## config.mk

```make
export PLATFORM = asap7
export DESIGN_NAME = pc_sequencer
export DESIGN_NICKNAME = d
export VERILOG_FILES = /design/src/rtl/pc_sequencer.sv
export SDC_FILE = /design/constraint.sdc
export NUM_CORES = 1
export LEC_CHECK = 0
export ABC_AREA = 1
export BUFFER_PORTS_ARGS = -buffer_cell BUFx2_ASAP7_75t_R
export CORE_MARGIN = 2.5
export CORE_UTILIZATION = 35
export CORNER = TC
export DETAILED_ROUTE_END_ITERATION = 8
export PLACE_DENSITY = 0.56
export SLEW_MARGIN = 20
export SYNTH_ARGS = -nofsm -noshare
export SYNTH_HDL_FRONTEND = slang
export SYNTH_SLANG_ARGS = --single-unit
```

## constraint.sdc

```tcl
# times in ps, capacitances in fF
create_clock -name clk_i -period 1020 [get_ports clk_i]
set_clock_uncertainty 5 [all_clocks]
set_input_delay 204 -clock clk_i [delete_from_list [all_inputs] [get_ports clk_i]]
set_output_delay 204 -clock clk_i [all_outputs]
set_load 1 [all_outputs]
```

## src/rtl/pc_sequencer.sv

```systemverilog
// pc_sequencer: fetch-stage program counter with branch/exception redirects,
// redirect capture across stalls and a programmable post-redirect flush window.
module pc_sequencer #(
    parameter int               WIDTH        = 32,
    parameter logic [WIDTH-1:0] RESET_ADDR   = '0,
    parameter int               INSTR_BYTES  = 2,
    parameter logic [WIDTH-1:0] EXC_VECTOR   = WIDTH'(32'h0000_0008),
    parameter int               FLUSH_CYCLES = 1
) (
    input  logic             clk_i,
    input  logic             reset_i,
    input  logic             stall_pipeline_i,
    input  logic             take_branch_i,
    input  logic [WIDTH-1:0] branch_pc_value_i,
    input  logic             exception_i,
    output logic             redirect_pending_o,
    output logic             is_valid_o,
    output logic [WIDTH-1:0] program_counter_o
);
    typedef enum logic [1:0] {RUN, PENDING, FLUSH} state_t;
    localparam logic [2:0] FLUSH_LD = 3'(FLUSH_CYCLES);

    state_t           r_state, w_state_n;
    logic [WIDTH-1:0] r_pc, w_pc_n, r_ptgt, w_ptgt_n, w_tgt, w_apply_tgt;
    logic             r_valid, w_valid_n, r_pexc, w_pexc_n, w_redir, w_apply;
    logic [2:0]       r_cnt, w_cnt_n;

    always_comb begin
        // Masking bit 0 clears the Thumb bit of the branch target
        w_tgt       = exception_i ? EXC_VECTOR : (branch_pc_value_i & ~WIDTH'(1));
        w_redir     = exception_i | take_branch_i;
        w_state_n   = r_state;
        w_pc_n      = r_pc;
        w_valid_n   = r_valid;
        w_ptgt_n    = r_ptgt;
        w_pexc_n    = r_pexc;
        w_cnt_n     = r_cnt;
        w_apply     = 1'b0;
        w_apply_tgt = w_tgt;
        case (r_state)
            RUN: begin
                if (w_redir && stall_pipeline_i) begin
                    w_state_n = PENDING;
                    w_ptgt_n  = w_tgt;
                    w_pexc_n  = exception_i;
                    w_valid_n = 1'b0;
                end else if (w_redir) begin
                    w_apply = 1'b1;
                end else if (!stall_pipeline_i) begin
                    w_pc_n = r_pc + WIDTH'(INSTR_BYTES);
                end
            end
            PENDING: begin
                if (!stall_pipeline_i) begin
                    w_apply     = 1'b1;
                    w_apply_tgt = w_redir ? w_tgt : r_ptgt;
                end else if (exception_i || (take_branch_i && !r_pexc)) begin
                    // A latched exception is only displaced by another exception
                    w_ptgt_n = w_tgt;
                    w_pexc_n = exception_i;
                end
            end
            FLUSH: begin
                if (w_redir) begin
                    w_apply = 1'b1;
                end else begin
                    w_cnt_n = r_cnt - 3'd1;
                    if (r_cnt == 3'd1) begin
                        w_valid_n = 1'b1;
                        w_state_n = RUN;
                    end
                end
            end
            default: w_state_n = RUN;
        endcase
        if (w_apply) begin
            w_pc_n    = w_apply_tgt;
            w_cnt_n   = FLUSH_LD;
            w_valid_n = (FLUSH_CYCLES == 0);
            w_state_n = (FLUSH_CYCLES == 0) ? RUN : FLUSH;
        end
    end

    always_ff @(posedge clk_i or posedge reset_i) begin
        if (reset_i) begin
            r_state <= RUN;
            r_pc    <= RESET_ADDR;
            r_valid <= 1'b1;
            r_ptgt  <= '0;
            r_pexc  <= 1'b0;
            r_cnt   <= '0;
        end else begin
            r_state <= w_state_n;
            r_pc    <= w_pc_n;
            r_valid <= w_valid_n;
            r_ptgt  <= w_ptgt_n;
            r_pexc  <= w_pexc_n;
            r_cnt   <= w_cnt_n;
        end
    end

    assign redirect_pending_o = (r_state == PENDING);
    assign is_valid_o         = r_valid;
    assign program_counter_o  = r_pc;
endmodule
```

## asap7_excerpts/config.mk

```make
# Some lines of asap7/config.mk
# The design's config.mk overrides what is set with ?=.
export DONT_USE_CELLS          = *x1p*_ASAP7* *xp*_ASAP7*
export DONT_USE_CELLS          += SDF* ICG*
export MIN_ROUTING_LAYER       ?= M2
export MIN_CLK_ROUTING_LAYER   ?= M4
export MAX_ROUTING_LAYER       ?= M7
```

## asap7_excerpts/tech.lef

```lef
# Some lines of asap7/lef/asap7_tech_1x_201209.lef
LAYER M2
  TYPE ROUTING ;
  DIRECTION HORIZONTAL ;
  WIDTH 0.018 ;
  PITCH 0.045 0.036 ;
END M2
LAYER M3
  TYPE ROUTING ;
  DIRECTION VERTICAL ;
  PITCH 0.036 ;
  WIDTH 0.018 ;
END M3
LAYER M4
  TYPE ROUTING ;
  DIRECTION HORIZONTAL ;
  PITCH 0.048 ;
  WIDTH 0.024 ;
END M4
LAYER M5
  TYPE ROUTING ;
  DIRECTION VERTICAL ;
  PITCH 0.048 ;
  WIDTH 0.024 ;
END M5
LAYER M6
  TYPE ROUTING ;
  DIRECTION HORIZONTAL ;
  PITCH 0.064 ;
  WIDTH 0.032 ;
END M6
LAYER M7
  TYPE ROUTING ;
  DIRECTION VERTICAL ;
  PITCH 0.064 ;
  WIDTH 0.032 ;
  TYPE ROUTING ;
  DIRECTION VERTICAL ;
END M7
# Some lines of asap7/lef/asap7sc7p5t_28_R_1x_220121a.lef
SITE asap7sc7p5t
  CLASS CORE ;
  SIZE 0.054 BY 0.270 ;
END asap7sc7p5t
```

## asap7_excerpts/setRC.tcl

```tcl
# Some lines of asap7/setRC.tcl
# Resistance in kohm and capacitance in fF, per um of wire. Final timing uses extracted values instead.
set_layer_rc -layer M2 -resistance 4.62311E-02 -capacitance 1.84542E-01
set_layer_rc -layer M3 -resistance 3.63251E-02 -capacitance 1.53955E-01
set_layer_rc -layer M4 -resistance 2.03083E-02 -capacitance 1.89434E-01
set_layer_rc -layer M5 -resistance 1.93005E-02 -capacitance 1.71593E-01
set_layer_rc -layer M6 -resistance 1.18619E-02 -capacitance 1.76146E-01
set_layer_rc -layer M7 -resistance 1.25311E-02 -capacitance 1.47030E-01
set_wire_rc -signal -resistance 3.23151E-02 -capacitance 1.73323E-01
set_wire_rc -clock -resistance 5.13971E-02 -capacitance 1.44549E-01
```

## asap7_excerpts/cells.lib

```liberty
/* Excerpt of the cell library that the flow read, with its values unchanged. It holds, for a
   selection of cell families, the type with the most instances after synthesis of run 1. It also
   covers part of the worst setup path after layout of run 1. Some of that path's arcs have their
   delay table, with only the index points near the path's slews and loads. Of an arc's conditions,
   only those that set its delay on the path are kept. All files have the units and conditions of
   the first. Other cells, attributes and tables are omitted. */
/* asap7/lib/NLDM/asap7sc7p5t_AO_RVT_TT_nldm_211120.lib.gz */
library (asap7sc7p5t_AO_RVT_TT_nldm_211120) {
  delay_model : table_lookup;
  capacitive_load_unit (1,ff);
  leakage_power_unit : "1pW";
  time_unit : "1ps";
  voltage_unit : "1V";
  input_threshold_pct_fall : 50;
  input_threshold_pct_rise : 50;
  nom_temperature : 25;
  nom_voltage : 0.7;
  output_threshold_pct_fall : 50;
  output_threshold_pct_rise : 50;
  slew_lower_threshold_pct_fall : 10;
  slew_lower_threshold_pct_rise : 10;
  slew_upper_threshold_pct_fall : 90;
  slew_upper_threshold_pct_rise : 90;
  operating_conditions (PVT_0P7V_25C) {
    process : 1;
    temperature : 25;
    voltage : 0.7;
  }
  lu_table_template (delay_template_7x7_x1) {
    variable_1 : input_net_transition;
    variable_2 : total_output_net_capacitance;
  }
  cell (AOI21x1_ASAP7_75t_R) {
    area : 0.11664;
    leakage_power () {
      value : 126.959;
    }
    pin (Y) {
      direction : output;
      function : "(!A1 * !B) + (!A2 * !B)";
      timing () {
        related_pin : "A2";
        timing_sense : negative_unate;
        timing_type : combinational;
        cell_rise (delay_template_7x7_x1) {
          index_1 ("5, 10, 20, 40");
          index_2 ("0.36, 0.72, 1.44");
          values ( \
            "8.81627, 10.2534, 13.0825", \
            "10.205, 11.6247, 14.4887", \
            "12.4691, 14.1163, 17.1697", \
            "15.6743, 17.6764, 21.3561" \
          );
        }
      }
    }
    pin (A1) {
      direction : input;
      capacitance : 1.11252;
    }
    pin (A2) {
      direction : input;
      capacitance : 0.963289;
    }
    pin (B) {
      direction : input;
      capacitance : 1.13437;
    }
  }
}
/* asap7/lib/NLDM/asap7sc7p5t_INVBUF_RVT_TT_nldm_220122.lib.gz */
library (asap7sc7p5t_INVBUF_RVT_TT_nldm_211120) {
  lu_table_template (delay_template_7x7_x1) {
    variable_1 : input_net_transition;
    variable_2 : total_output_net_capacitance;
  }
  cell (BUFx2_ASAP7_75t_R) {
    area : 0.0729;
    pin (Y) {
      direction : output;
      function : "A";
      timing () {
        related_pin : "A";
        timing_sense : positive_unate;
        timing_type : combinational;
        cell_fall (delay_template_7x7_x1) {
          index_1 ("5, 10");
          index_2 ("2.88, 5.76, 11.52, 23.04");
          values ( \
            "21.5177, 26.7805, 36.4587, 55.2937", \
            "23.2247, 28.4881, 38.1668, 57.0363" \
          );
        }
      }
    }
    pin (A) {
      direction : input;
      capacitance : 0.534279;
    }
  }
  cell (INVx1_ASAP7_75t_R) {
    area : 0.04374;
    leakage_power () {
      value : 51.1588;
    }
    pin (Y) {
      direction : output;
      function : "!A";
    }
    pin (A) {
      direction : input;
      capacitance : 0.619928;
    }
  }
}
/* asap7/lib/NLDM/asap7sc7p5t_OA_RVT_TT_nldm_211120.lib.gz */
library (asap7sc7p5t_OA_RVT_TT_nldm_211120) {
  lu_table_template (delay_template_7x7_x1) {
    variable_1 : input_net_transition;
    variable_2 : total_output_net_capacitance;
  }
  cell (OAI21x1_ASAP7_75t_R) {
    area : 0.11664;
    pin (Y) {
      direction : output;
      function : "(!A1 * !A2) + (!B)";
      timing () {
        related_pin : "B";
        timing_sense : negative_unate;
        timing_type : combinational;
        when : "(!A1 * A2)";
        cell_fall (delay_template_7x7_x1) {
          index_1 ("160, 320");
          index_2 ("0.72, 1.44, 2.88");
          values ( \
            "26.772, 32.9743, 43.1117", \
            "34.6669, 42.8067, 56.4126" \
          );
        }
      }
    }
    pin (A1) {
      direction : input;
      capacitance : 1.1124;
    }
    pin (A2) {
      direction : input;
      capacitance : 0.952497;
    }
    pin (B) {
      direction : input;
      capacitance : 1.25069;
    }
  }
}
/* asap7/lib/NLDM/asap7sc7p5t_SEQ_RVT_TT_nldm_220123.lib */
library (asap7sc7p5t_SEQ_RVT_TT_nldm_220123) {
  cell (DFFASRHQNx1_ASAP7_75t_R) {
    area : 0.37908;
    leakage_power () {
      value : 288.555;
    }
    pin (QN) {
      direction : output;
      function : "IQN";
    }
    pin (CLK) {
      direction : input;
      capacitance : 0.462899;
    }
    pin (D) {
      direction : input;
      capacitance : 0.561679;
    }
    pin (RESETN) {
      direction : input;
      capacitance : 0.73979;
    }
    pin (SETN) {
      direction : input;
      capacitance : 1.07945;
    }
    ff (IQN,IQNN) {
      clear : "!SETN";
      clocked_on : "CLK";
      next_state : "!D";
      preset : "!RESETN";
    }
  }
}
/* asap7/lib/NLDM/asap7sc7p5t_SIMPLE_RVT_TT_nldm_211120.lib.gz */
library (asap7sc7p5t_SIMPLE_RVT_TT_nldm_211120) {
  lu_table_template (delay_template_7x7_x1) {
    variable_1 : input_net_transition;
    variable_2 : total_output_net_capacitance;
  }
  cell (NAND2x1_ASAP7_75t_R) {
    area : 0.08748;
    leakage_power () {
      value : 91.2355;
    }
    pin (Y) {
      direction : output;
      function : "(!A) + (!B)";
    }
    pin (A) {
      direction : input;
      capacitance : 0.990183;
    }
    pin (B) {
      direction : input;
      capacitance : 0.990331;
    }
  }
  cell (NOR2x1_ASAP7_75t_R) {
    area : 0.08748;
    leakage_power () {
      value : 82.0628;
    }
    pin (Y) {
      direction : output;
      function : "(!A * !B)";
    }
    pin (A) {
      direction : input;
      capacitance : 1.00136;
    }
    pin (B) {
      direction : input;
      capacitance : 1.01718;
    }
  }
  cell (OR3x1_ASAP7_75t_R) {
    area : 0.08748;
    pin (Y) {
      direction : output;
      function : "(A) + (B) + (C)";
      timing () {
        related_pin : "B";
        timing_sense : positive_unate;
        timing_type : combinational;
        cell_fall (delay_template_7x7_x1) {
          index_1 ("20, 40");
          index_2 ("5.76, 11.52, 23.04");
          values ( \
            "50.7821, 69.9154, 107.366", \
            "55.3883, 74.5117, 111.955" \
          );
        }
      }
    }
    pin (A) {
      direction : input;
      capacitance : 0.591509;
    }
    pin (B) {
      direction : input;
      capacitance : 0.553062;
    }
    pin (C) {
      direction : input;
      capacitance : 0.553348;
    }
  }
}
```

# The excerpt's cells in the synthesized netlist of run 1
[synth_cells_by_type]
columns = ["cell_type", "count", "area_um2"]
rows = [
  ["NOR2x1", 111, 9.710],
  ["NAND2x1", 85, 7.436],
  ["INVx1", 76, 3.324],
  ["AOI21x1", 73, 8.515],
  ["DFFASRHQNx1", 69, 26.157],
  ["OAI21x1", 27, 3.149],
  ["BUFx2", 18, 1.312],
  ["OR3x1", 7, 0.612],
  ["types not in the excerpt (21)", 147, 16.038],
  ["all cells", 613, 76.253],
]

# Cell delays on the worst setup path of the routed design of run 1
# Extracted parasitics: loads include the wires, and delays are computed at the effective capacitance, not at the whole load.
[layout_launch]
path_kind = "input -> register"
input_arrival_ps = 204.0
[layout_arcs]
columns = ["cell_type", "pins", "edge_in_out", "input_wire_delay_ps", "in_slew_ps", "fanout", "load_cap_fF", "cell_delay_ps", "t_out_ps"]
rows = [
  ["BUFx2", "A->Y", "fall->fall", 0.0, 0.1, 8, 7.15, 26.8, 230.8],
  ["OR3x1", "B->Y", "fall->fall", 1.6, 30.6, 11, 11.38, 70.3, 302.7],
  ["NAND2x1", "A->Y", "fall->rise", 1.0, 88.0, 13, 15.66, 99.6, 403.3],
  ["BUFx3", "A->Y", "rise->rise", 0.5, 156.4, 38, 48.00, 99.3, 503.1],
  ["OAI21x1", "B->Y", "rise->fall", 9.9, 161.1, 1, 0.64, 26.1, 539.1],
  ["AO21x1", "B->Y", "fall->fall", 0.0, 31.3, 1, 1.35, 29.7, 568.8],
  ["AOI21x1", "A2->Y", "fall->rise", 0.2, 14.9, 1, 0.62, 12.4, 581.4],
]
[layout_path_end]
arrival_time_ps = 581.5
t_required_ps = 1059.1
setup_slack_ps = 477.6

==> metrics.json, run 1 <==
{
  "timing.setup.tns_ps": 0,
  "die-area_um2": 390,
  "crit_family": "simple AND/OR/NAND/NOR gates",
  "post-dp-hpwl_um": 1350,
  "total_congestion_overflow": 0,
  "timing.critical_path.buf_inv": 2,
  "postSynthAreaPerCell_um2": 0.124,
  "worstPathArrival_ps": 581,
  "p_per_area_nw_per_um2": 4540,
  "initial_core_util_pct": 36.3,
  "m2Wirelength_um": 717,
  "period_needed_ps": 542,
  "report.final.hold_viol_count": 0,
  "run_status": "complete, no violations",
  "worst_setup_path_start_kind": "primary input",
  "cts_inserted_buffers": 9,
  "die_h_um": 19.8,
  "maxClockFrequency_mhz": 1840,
  "floorplan.core_area_um2": 210,
  "fin_area_um2": 87.3,
  "crit_path_top_delay_cell": "NAND2x1_ASAP7_75t_R",
  "dr_wl_m4_um": 139,
  "worstPathRequired_ps": 1059,
  "drcViolationCount": 0,
  "slew-limit-headroom_pct": 27.8,
  "post-cts-setup-buffer-count": 0,
  "areaGrowthSynthToFinish_pct": 14.5,
  "cts-resized-gates": 0,
  "finalCritPeriodShare_pct": 53.2,
  "n_fill_cell": 1134,
  "ant_nets": 0,
  "clk-insertion-delay-late_ps": 64,
  "yosys_warnings": 1,
  "number_of_global_route_vias_before_repair": 4992,
  "drt_first_pass_iters": 4,
  "place_area_um2": 84.7,
  "nNetsFinal": 774,
  "dr_wl_m3_um": 808,
  "total_length_of_routed_wires_um": 1750,
  "die_w_um": 19.8,
  "leakage_nw": 55.7,
  "root_buffer": "BUFx4_ASAP7_75t_R",
  "worst_min_delay_path_category": "flip-flop to flip-flop",
  "clk_pin_slew_worst_paths_ps": 24,
  "cts-root-to-sink-buffers": 2,
  "ir_drop_worst_case_vdd_mv": 1.01,
  "sequential_area_share_after_synthesis_pct": 34.3,
  "row_count": 53,
  "n_antenna_cell": 0,
  "cts_hold_repair.buffers": 0,
  "drt-vias-per-instance": 6.33,
  "criticalPathCategory": "primary input to flip-flop",
  "post_synth_inst_count": 613,
  "worst-slew-pin-transition_ps": 231,
  "cts_tree": "built",
  "unrepaired_setup_endpoints_after_global_routing": "false",
  "detailroute.via_count": 5369,
  "design.portCount": 71,
  "detailedRoute.firstIterationViolations": 85,
  "post_synth_num_cell_types": 29,
  "grt_max_degree": 70,
  "grt.total_usage_pct": 5.51,
  "final_weighted_congestion_of_routability_driven_global_placement": 0.559,
  "timing.critical_path.cells": "BUFx2, OR3x1, NAND2x1, BUFx3, OAI21x1, AO21x1, AOI21x1",
  "worst_path_largest_cell_delay_ps": 100,
  "sink_count": 69,
  "layout-drive-gt1-share_pct": 22.4,
  "number_of_levels_the_h_tree_was_split_into": 3,
  "route.detailed.wl_per_inst_um": 2.06,
  "synth_seq_cells": 69,
  "global_route_wire_length_before_repair_um": 2720,
  "most_frequent_standard_cell_in_the_layout_excluding_fill_and_tap_cells": "NOR2x1_ASAP7_75t_R",
  "final_cell_mix": "NOR2x1_ASAP7_75t_R (111), NAND2x1_ASAP7_75t_R (85), INVx1_ASAP7_75t_R (75)",
  "endpoint_kind": "flip-flop",
  "io_buffers": 68,
  "finalSetupViolations": 0,
  "cap_viol_max_count": 0,
  "netlist_area_um2": 76.3,
  "crit_path_max_fanout": 38,
  "final_max_slew_viol_count": 0,
  "fin_hold_ws_ps": 51.8
}
-- final cells by class --
class | count | area [um^2] | share of cell area (%)
multi-input combinational | 434 | 43.6 | 49.9
sequential | 69 | 26.2 | 29.9
timing repair buffer | 73 | 5.86 | 6.71
inverter | 80 | 3.60 | 4.12
tap | 106 | 3.09 | 3.54
tie | 70 | 3.06 | 3.51
clock buffer | 15 | 1.88 | 2.15
clock inverter | 1 | 0.0875 | 0.100
-- stage by stage --
stage	power (mW)	util (%)	std cells	worst slack, ps
finish	0.397	41.6	848	478
global route	0.416	41.6	848	471
CTS	0.401	41.2	846	482
detailed placement	0.336	40.3	830	409
global placement	0.335	40.3	830	412
floorplan	0.297	-	681	547
-- routing by layer --
metal	up-vias	part of all wire, %	global-route usage (%)
M1	2113	-	-
M2	2966	41	12.6
M3	237	46	10.4
M4	53	8.0	1.91
M5	0	4.6	1.98
M6	0	0	0
M7	-	0	0
-- sequential cells by signal (all words and copies together) (netlist names) --
register	flops
is_valid_o	1
r_cnt	3
program_counter_o	31
r_state	2
r_pexc	1
r_ptgt	31
-- final timing paths --
check,start,endpoint,slack (ps),cells after the start
worst max register to register,r_state[1],program_counter_o[24],560,7
worst min register to register,r_cnt[1],r_cnt[1],52,1
worst min-delay path,r_cnt[1],r_cnt[1],52,1
worst max-delay path,exception_i,program_counter_o[21],478,7
max in group asynchronous,reset_i,program_counter_o[11],751,5
min in group asynchronous,reset_i,r_ptgt[8],152,3
-- synth_stat cells --
master / instances / share of area (%)
INVx4_ASAP7_75t_R: 1 / 0.11
NAND3x1_ASAP7_75t_R: 16 / 3.4
BUFx6f_ASAP7_75t_R: 2 / 0.38
NOR2x2_ASAP7_75t_R: 3 / 0.57
OA21x2_ASAP7_75t_R: 8 / 1.1
AND3x1_ASAP7_75t_R: 3 / 0.34
NOR3x1_ASAP7_75t_R: 2 / 0.42
AOI21x1_ASAP7_75t_R: 73 / 11
BUFx3_ASAP7_75t_R: 5 / 0.57
BUFx12f_ASAP7_75t_R: 3 / 1.0
TIELOx1_ASAP7_75t_R: 1 / 0.057
OR3x1_ASAP7_75t_R: 7 / 0.80
INVx1_ASAP7_75t_R: 76 / 4.4
NOR2x1_ASAP7_75t_R: 111 / 13
OR2x2_ASAP7_75t_R: 1 / 0.11
TIEHIx1_ASAP7_75t_R: 1 / 0.057
DFFASRHQNx1_ASAP7_75t_R: 69 / 34
INVx2_ASAP7_75t_R: 3 / 0.23
AO31x2_ASAP7_75t_R: 2 / 0.61
NAND2x1_ASAP7_75t_R: 85 / 9.8
AO21x1_ASAP7_75t_R: 33 / 3.8
AOI22x1_ASAP7_75t_R: 3 / 0.57
OAI21x1_ASAP7_75t_R: 27 / 4.1
OR4x1_ASAP7_75t_R: 2 / 0.27
AO21x2_ASAP7_75t_R: 20 / 2.7
OR2x6_ASAP7_75t_R: 1 / 0.23
AND2x2_ASAP7_75t_R: 33 / 3.8
NAND2x2_ASAP7_75t_R: 4 / 0.76
BUFx2_ASAP7_75t_R: 18 / 1.7
-- kinds of logic after synthesis --
kind of cell           count (synthesis)  share of synthesized area, %
and+or+nand+nor                      268                          33.2
AOI/OAI and AO/OA                    166                          24.0
buffers and inverters                108                          8.41
DFF                                   69                          34.3
other                                  2                         0.115
-- where the power goes --
group / total, mW / internal, mW / switching, mW
registers: 0.150 / 0.115 / 0.0346
logic: 0.183 / 0.0737 / 0.109
clock network: 0.0645 / 0.0345 / 0.0300
(Power assumes the default switching activity.)
==> inputs of run 2 (changes only) <==
- ABC_AREA: 1 -> 0
- PLACE_DENSITY: 0.56 -> 0.59
- clock period: 1020 -> 460 ps (I/O delays scaled with it)
==> run 2 against run 1 <==
Effect of this change: worst hold slack worse by 0.33 ps; global-route usage up 0.39 points; synthesized area fell by 14%; combinational power is 49% higher; clock power up 150%; via count decreased by 3.3%; total power is 93% higher; sequential share of layout area up 3.9 points; count of clock-buffer cells in the layout increased by 1; first-iteration DRC count increased by 84%.
==> metrics.json, run 2 <==
{
  "post-cts-setup-buffer-count": 0,
  "design.portCount": 71,
  "unrepaired_setup_endpoints_after_global_routing": "false",
  "post_synth_num_cell_types": 34,
  "route.detailed.wl_per_inst_um": 2.37,
  "n_antenna_cell": 0,
  "number_of_global_route_vias_before_repair": 4734,
  "synth_flop_cell": "DFFASRHQNx1_ASAP7_75t_R",
  "drt-vias-per-instance": 7.15,
  "place_area_um2": 75.1,
  "worstPathRequired_ps": 502,
  "period_needed_ps": 367,
  "yosys_warnings": 1,
  "placement_setup_slack_ps": 97.1,
  "fin_area_um2": 77.4,
  "endpoint_kind": "flip-flop",
  "io_buffers": 68,
  "die_w_um": 18.7,
  "die-area_um2": 350,
  "worst-slew-pin-transition_ps": 169,
  "yosysTopAreaCellShare_pct": 39.7,
  "m2Wirelength_um": 656,
  "postSynthAreaPerCell_um2": 0.132,
  "synth_async_sr_flop_share_pct": 100,
  "synth_common_cells": "DFFASRHQNx1_ASAP7_75t_R (69), INVx1_ASAP7_75t_R (68), OR3x1_ASAP7_75t_R (43)",
  "synthMostInstantiatedCell": "DFFASRHQNx1_ASAP7_75t_R",
  "final_cell_mix": "DFFASRHQNx1_ASAP7_75t_R (69), TIEHIx1_ASAP7_75t_R (69), BUFx2_ASAP7_75t_R (68)",
  "slew-limit-headroom_pct": 47.1,
  "synth_seq_cells": 69,
  "synth_top_cell_by_area": "DFFASRHQNx1_ASAP7_75t_R",
  "die_h_um": 18.7,
  "cap_viol_max_count": 0,
  "layout_cells_excl_fill": 726,
  "cts_tree": "built",
  "global_route_wire_length_before_repair_um": 2610,
  "detailroute.via_count": 5190,
  "clk_pin_slew_worst_paths_ps": 22,
  "regArea_um2": 26.2,
  "ant_nets": 0,
  "finalSetupViolations": 0,
  "criticalPathCategory": "flip-flop to flip-flop",
  "worst_setup_path_start_kind": "flip-flop",
  "post-dp-hpwl_um": 1290,
  "root_buffer": "BUFx4_ASAP7_75t_R",
  "drcViolationCount": 0,
  "report.final.hold_viol_count": 0,
  "cts-root-to-sink-buffers": 2,
  "synth.top_cells.by_area": "DFFASRHQNx1_ASAP7_75t_R (40%), OR3x1_ASAP7_75t_R (5.7%), OA21x2_ASAP7_75t_R (5.4%)",
  "grt.total_usage_pct": 5.90,
  "placedCellCount": 710,
  "row_count": 50,
  "p_per_area_nw_per_um2": 9870,
  "final_max_slew_viol_count": 0,
  "final_weighted_congestion_of_routability_driven_global_placement": 0.559,
  "cell_internal_pwr_mw": 0.483,
  "worstPathArrival_ps": 409,
  "run_status": "complete, no violations",
  "post-route-worst-setup-slack_ps": 92.7,
  "number_of_levels_the_h_tree_was_split_into": 3,
  "total_length_of_routed_wires_um": 1720,
  "worst_min_delay_path_category": "flip-flop to flip-flop",
  "cts_inserted_buffers": 9,
  "ir_drop_worst_case_vdd_mv": 2.18,
  "cts_hold_repair.buffers": 0,
  "seq_power_share_pct": 43.5,
  "sequential_area_share_after_synthesis_pct": 39.7,
  "initial_core_util_pct": 35.7,
  "finalCritPeriodShare_pct": 79.9,
  "timing.setup.tns_ps": 0,
  "layout-drive-gt1-share_pct": 30.5,
  "pwr-share-comb_pct": 35.8,
  "maxClockFrequency_mhz": 2720,
  "multiInputGateArea_um2": 33.8,
  "swShare_pct": 36.8,
  "areaGrowthSynthToFinish_pct": 17.4,
  "leakage_nw": 51.9,
  "detailedRoute.firstIterationViolations": 156,
  "post_synth_inst_count": 500,
  "crit_path_max_fanout": 8,
  "dr_wl_m4_um": 172,
  "netlist_area_um2": 65.9,
  "drt_first_pass_iters": 3,
  "cts-resized-gates": 0,
  "dr_wl_m3_um": 802,
  "netSwitchingPower_mw": 0.281,
  "total_congestion_overflow": 0,
  "sink_count": 69,
  "nNetsFinal": 658,
  "floorplan.core_area_um2": 184,
  "n_fill_cell": 1002,
  "clk-insertion-delay-late_ps": 64,
  "clkPwrFrac_pct": 20.8,
  "grt_max_degree": 39
}
run 2: cell count changes after synthesis, sizes merged, moves of 12 or more:
cell	change
AOI21	-45
OR2	+13
AO21	-22
OAI21	-14
NAND3	-14
OA21	+27
AND3	+16
NOR2	-100
OR3	+36
NAND2	-77
INV	-12
run 2: critical path, stage by stage, from the launching register on:
cell	delay [ps]
DFFASRHQNx1_ASAP7_75t_R	80
OR5x1_ASAP7_75t_R	70
OR5x1_ASAP7_75t_R	80
BUFx3_ASAP7_75t_R	40
NOR3x1_ASAP7_75t_R	25
OR3x1_ASAP7_75t_R	22
OA211x2_ASAP7_75t_R	26
run 2: final timing paths:
kind                                         endpoint                 start  depth (start not counted)  slack (ps)
worst max-delay path            program_counter_o[31]  program_counter_o[2]                          6          93
worst min-delay path                        r_ptgt[1]             r_ptgt[1]                          1          51
worst max register to register  program_counter_o[31]  program_counter_o[2]                          6          93
worst min register to register              r_ptgt[1]             r_ptgt[1]                          1          51
max in group asynchronous                   r_ptgt[8]               reset_i                          3         287
min in group asynchronous                    r_cnt[0]               reset_i                          2          59
run 2: metrics by stage:
step / hold WS, ps / utilization, % / total power, mW
3_3_place_gp: 51.6 / 40.7 / 0.608
5_1_grt: 50.7 / 42.0 / 0.795
3_5_place_dp: 52.3 / 40.7 / 0.613
6_report: 51.4 / 42.0 / 0.764
2_1_floorplan: 49.6 / - / 0.538
4_1_cts: 51.5 / 42.0 / 0.769
run 2: per-layer routing:
layer  global-route usage (%)  up-vias  part of all wire (%)
M6                          0        0                     0
M2                       13.2     2931                    38
M7                          0        -                     0
M3                       11.1      277                    47
M5                       2.35        0                   5.1
M1                          -     1927                     -
M4                       2.26       55                    10
run 2: area by class of cell:
| type | instances | share of cell area [%] |
|---|---|---|
| tie cells | 70 | 3.96 |
| repair buffers | 80 | 7.91 |
| well taps | 100 | 3.77 |
| inverters | 68 | 3.86 |
| multi-input cells | 323 | 43.7 |
| flip-flops and latches | 69 | 33.8 |
| clock buffers | 16 | 2.96 |
run 2: logic make-up (layout without fill, tap and decap cells):
logic type | Yosys count | after routing | synth area share (%)
buffers and inverters | 106 | 164 | 8.83
AND/OR/NAND/NOR | 170 | 170 | 24.4
flip-flops | 69 | 69 | 39.7
AO/OA/AOI/OAI | 151 | 151 | 26.5
other | 2 | 70 | 0.133
XOR/XNOR | 2 | 2 | 0.487
run 2: power groups by stage:
stage	logic, mW	clock network [mW]	registers (mW)
floorplan	0.220	0	0.318
global placement	0.273	0	0.335
detailed placement	0.276	0	0.337
CTS	0.277	0.161	0.332
global route	0.291	0.166	0.337
finish	0.273	0.159	0.332
==> inputs of run 3 (changes only) <==
- PLACE_DENSITY: 0.59 -> 0.57
- clock period: 460 -> 350 ps (I/O delays scaled with it)
==> run 3 against run 2 <==
Effect of this change: sequential cell count did not move; sequential power rose by 24%; core utilization increased by 0.95 points; sequential share of layout area shrank 0.75 points; non-clock buffer count increased by 23; critical endpoint unchanged; count of clock-buffer cells in the layout fell by 2; largest power group is now combinational cells; total power up 31%; global-route usage rose by 0.14 points; first-iteration DRC count grew 5.8%; clock power increased by 7%.
==> metrics.json, run 3 (synthesis results as in run 2) <==
{
  "fin_area_um2": 79.1,
  "report.final.hold_viol_count": 0,
  "place_area_um2": 77.3,
  "post-dp-hpwl_um": 1340,
  "die-area_um2": 350,
  "unrepaired_setup_endpoints_after_global_routing": "false",
  "cap_viol_max_count": 0,
  "die_h_um": 18.7,
  "p_per_area_nw_per_um2": 12600,
  "placement_setup_slack_ps": 19.4,
  "cts-resized-gates": 0,
  "dr_wl_m3_um": 822,
  "drt_first_pass_iters": 4,
  "number_of_levels_the_h_tree_was_split_into": 3,
  "endpoint_kind": "flip-flop",
  "global_route_wire_length_before_repair_um": 2660,
  "layout-drive-gt1-share_pct": 33.0,
  "total_power_mw": 0.999,
  "drt-vias-per-instance": 7.25,
  "final_max_slew_viol_count": 0,
  "total_congestion_overflow": 0,
  "finalCoreUtilization_pct": 42.9,
  "detailedRoute.firstIterationViolations": 165,
  "areaGrowthSynthToFinish_pct": 20.1,
  "root_buffer": "BUFx4_ASAP7_75t_R",
  "grt.total_usage_pct": 6.04,
  "dr_wl_m4_um": 194,
  "die_w_um": 18.7,
  "cts_tree": "built",
  "post-cts-setup-buffer-count": 0,
  "crit_path_max_fanout": 8,
  "nNetsFinal": 681,
  "post-route-worst-setup-slack_ps": 17.8,
  "worstPathRequired_ps": 392,
  "floorplan.core_area_um2": 184,
  "clk_pin_slew_worst_paths_ps": 23,
  "layout_cells_excl_fill": 749,
  "total_length_of_routed_wires_um": 1760,
  "ant_nets": 0,
  "leakage_nw": 54.7,
  "worstPathArrival_ps": 374,
  "final_weighted_congestion_of_routability_driven_global_placement": 0.562,
  "cts_hold_repair.buffers": 0,
  "timing.setup.tns_ps": 0,
  "most_frequent_standard_cell_in_the_layout_excluding_fill_and_tap_cells": "BUFx2_ASAP7_75t_R",
  "timing.reg2reg.setup_slack_ps": 18,
  "detailroute.via_count": 5427,
  "grt_max_degree": 41,
  "n_antenna_cell": 0,
  "route.detailed.wl_per_inst_um": 2.35,
  "design.portCount": 71,
  "cts_inserted_buffers": 9,
  "number_of_global_route_vias_before_repair": 4795,
  "drcViolationCount": 0,
  "slew-limit-headroom_pct": 54.6,
  "clk-insertion-delay-late_ps": 63,
  "worst_min_delay_path_category": "primary input to async pin",
  "final_cell_mix": "BUFx2_ASAP7_75t_R (70), DFFASRHQNx1_ASAP7_75t_R (69), TIEHIx1_ASAP7_75t_R (69)",
  "initial_core_util_pct": 35.7,
  "io_buffers": 68,
  "maxClockFrequency_mhz": 3010,
  "finalSetupViolations": 0,
  "run_status": "complete, no violations",
  "worst_setup_path_start_kind": "flip-flop",
  "row_count": 50,
  "finalCritPeriodShare_pct": 94.9,
  "ir_drop_worst_case_vdd_mv": 2.64,
  "criticalPathCategory": "flip-flop to flip-flop",
  "fin_hold_ws_ps": 33.0,
  "cts-root-to-sink-buffers": 2,
  "sink_count": 69,
  "placedCellCount": 733,
  "worst-slew-pin-transition_ps": 145,
  "period_needed_ps": 332,
  "m2Wirelength_um": 659
}
## run 3: changes by cell type in the layout (fill, tap and decap cells not counted), sizes merged
cell / before / now
BUF: 96 / 117
INV: 68 / 70
## run 3: cell type report
type	count	area, um^2
tie cells	70	3.06
well taps	100	2.92
clock buffers	14	1.62
fillers	970	105
repair buffers	103	8.37
flip-flops and latches	69	26.2
clock inverters	2	0.175
multi-input cells	323	33.8
inverters	68	2.99
## run 3: worst max-delay path: stages (launching register included)
cell and delay, ps:
DFFASRHQNx1_ASAP7_75t_R 66, OR5x1_ASAP7_75t_R 55, OR5x1_ASAP7_75t_R 77, BUFx3_ASAP7_75t_R 40, NOR3x1_ASAP7_75t_R 24, OR3x1_ASAP7_75t_R 22
OA211x2_ASAP7_75t_R 26
## run 3: metal layers
metal,vias up,GRT usage (%),part of all wire [%]
M7,-,0,0
M6,0,0,0
M5,0,2.37,4.7
M4,54,2.04,11
M3,363,11.5,47
M2,3037,13.7,37
M1,1973,-,-
## run 3: worst paths after layout
kind                                       start               endpoint  depth (start not counted)
max                         program_counter_o[3]  program_counter_o[31]                          6
min                                      reset_i              r_ptgt[8]                          2
max reg2reg                 program_counter_o[3]  program_counter_o[31]                          6
min reg2reg                            r_ptgt[2]              r_ptgt[2]                          1
max in group asynchronous                reset_i  program_counter_o[12]                          3
min in group clk_i         branch_pc_value_i[27]             r_ptgt[27]                          3
## run 3: where the power goes
group / leakage (nW) / switching [mW] / internal [mW]
sequential: 11.8 / 0.0729 / 0.340
combinational: 40.7 / 0.220 / 0.197
clock: 2.20 / 0.0848 / 0.0852
total: 54.7 / 0.377 / 0.622
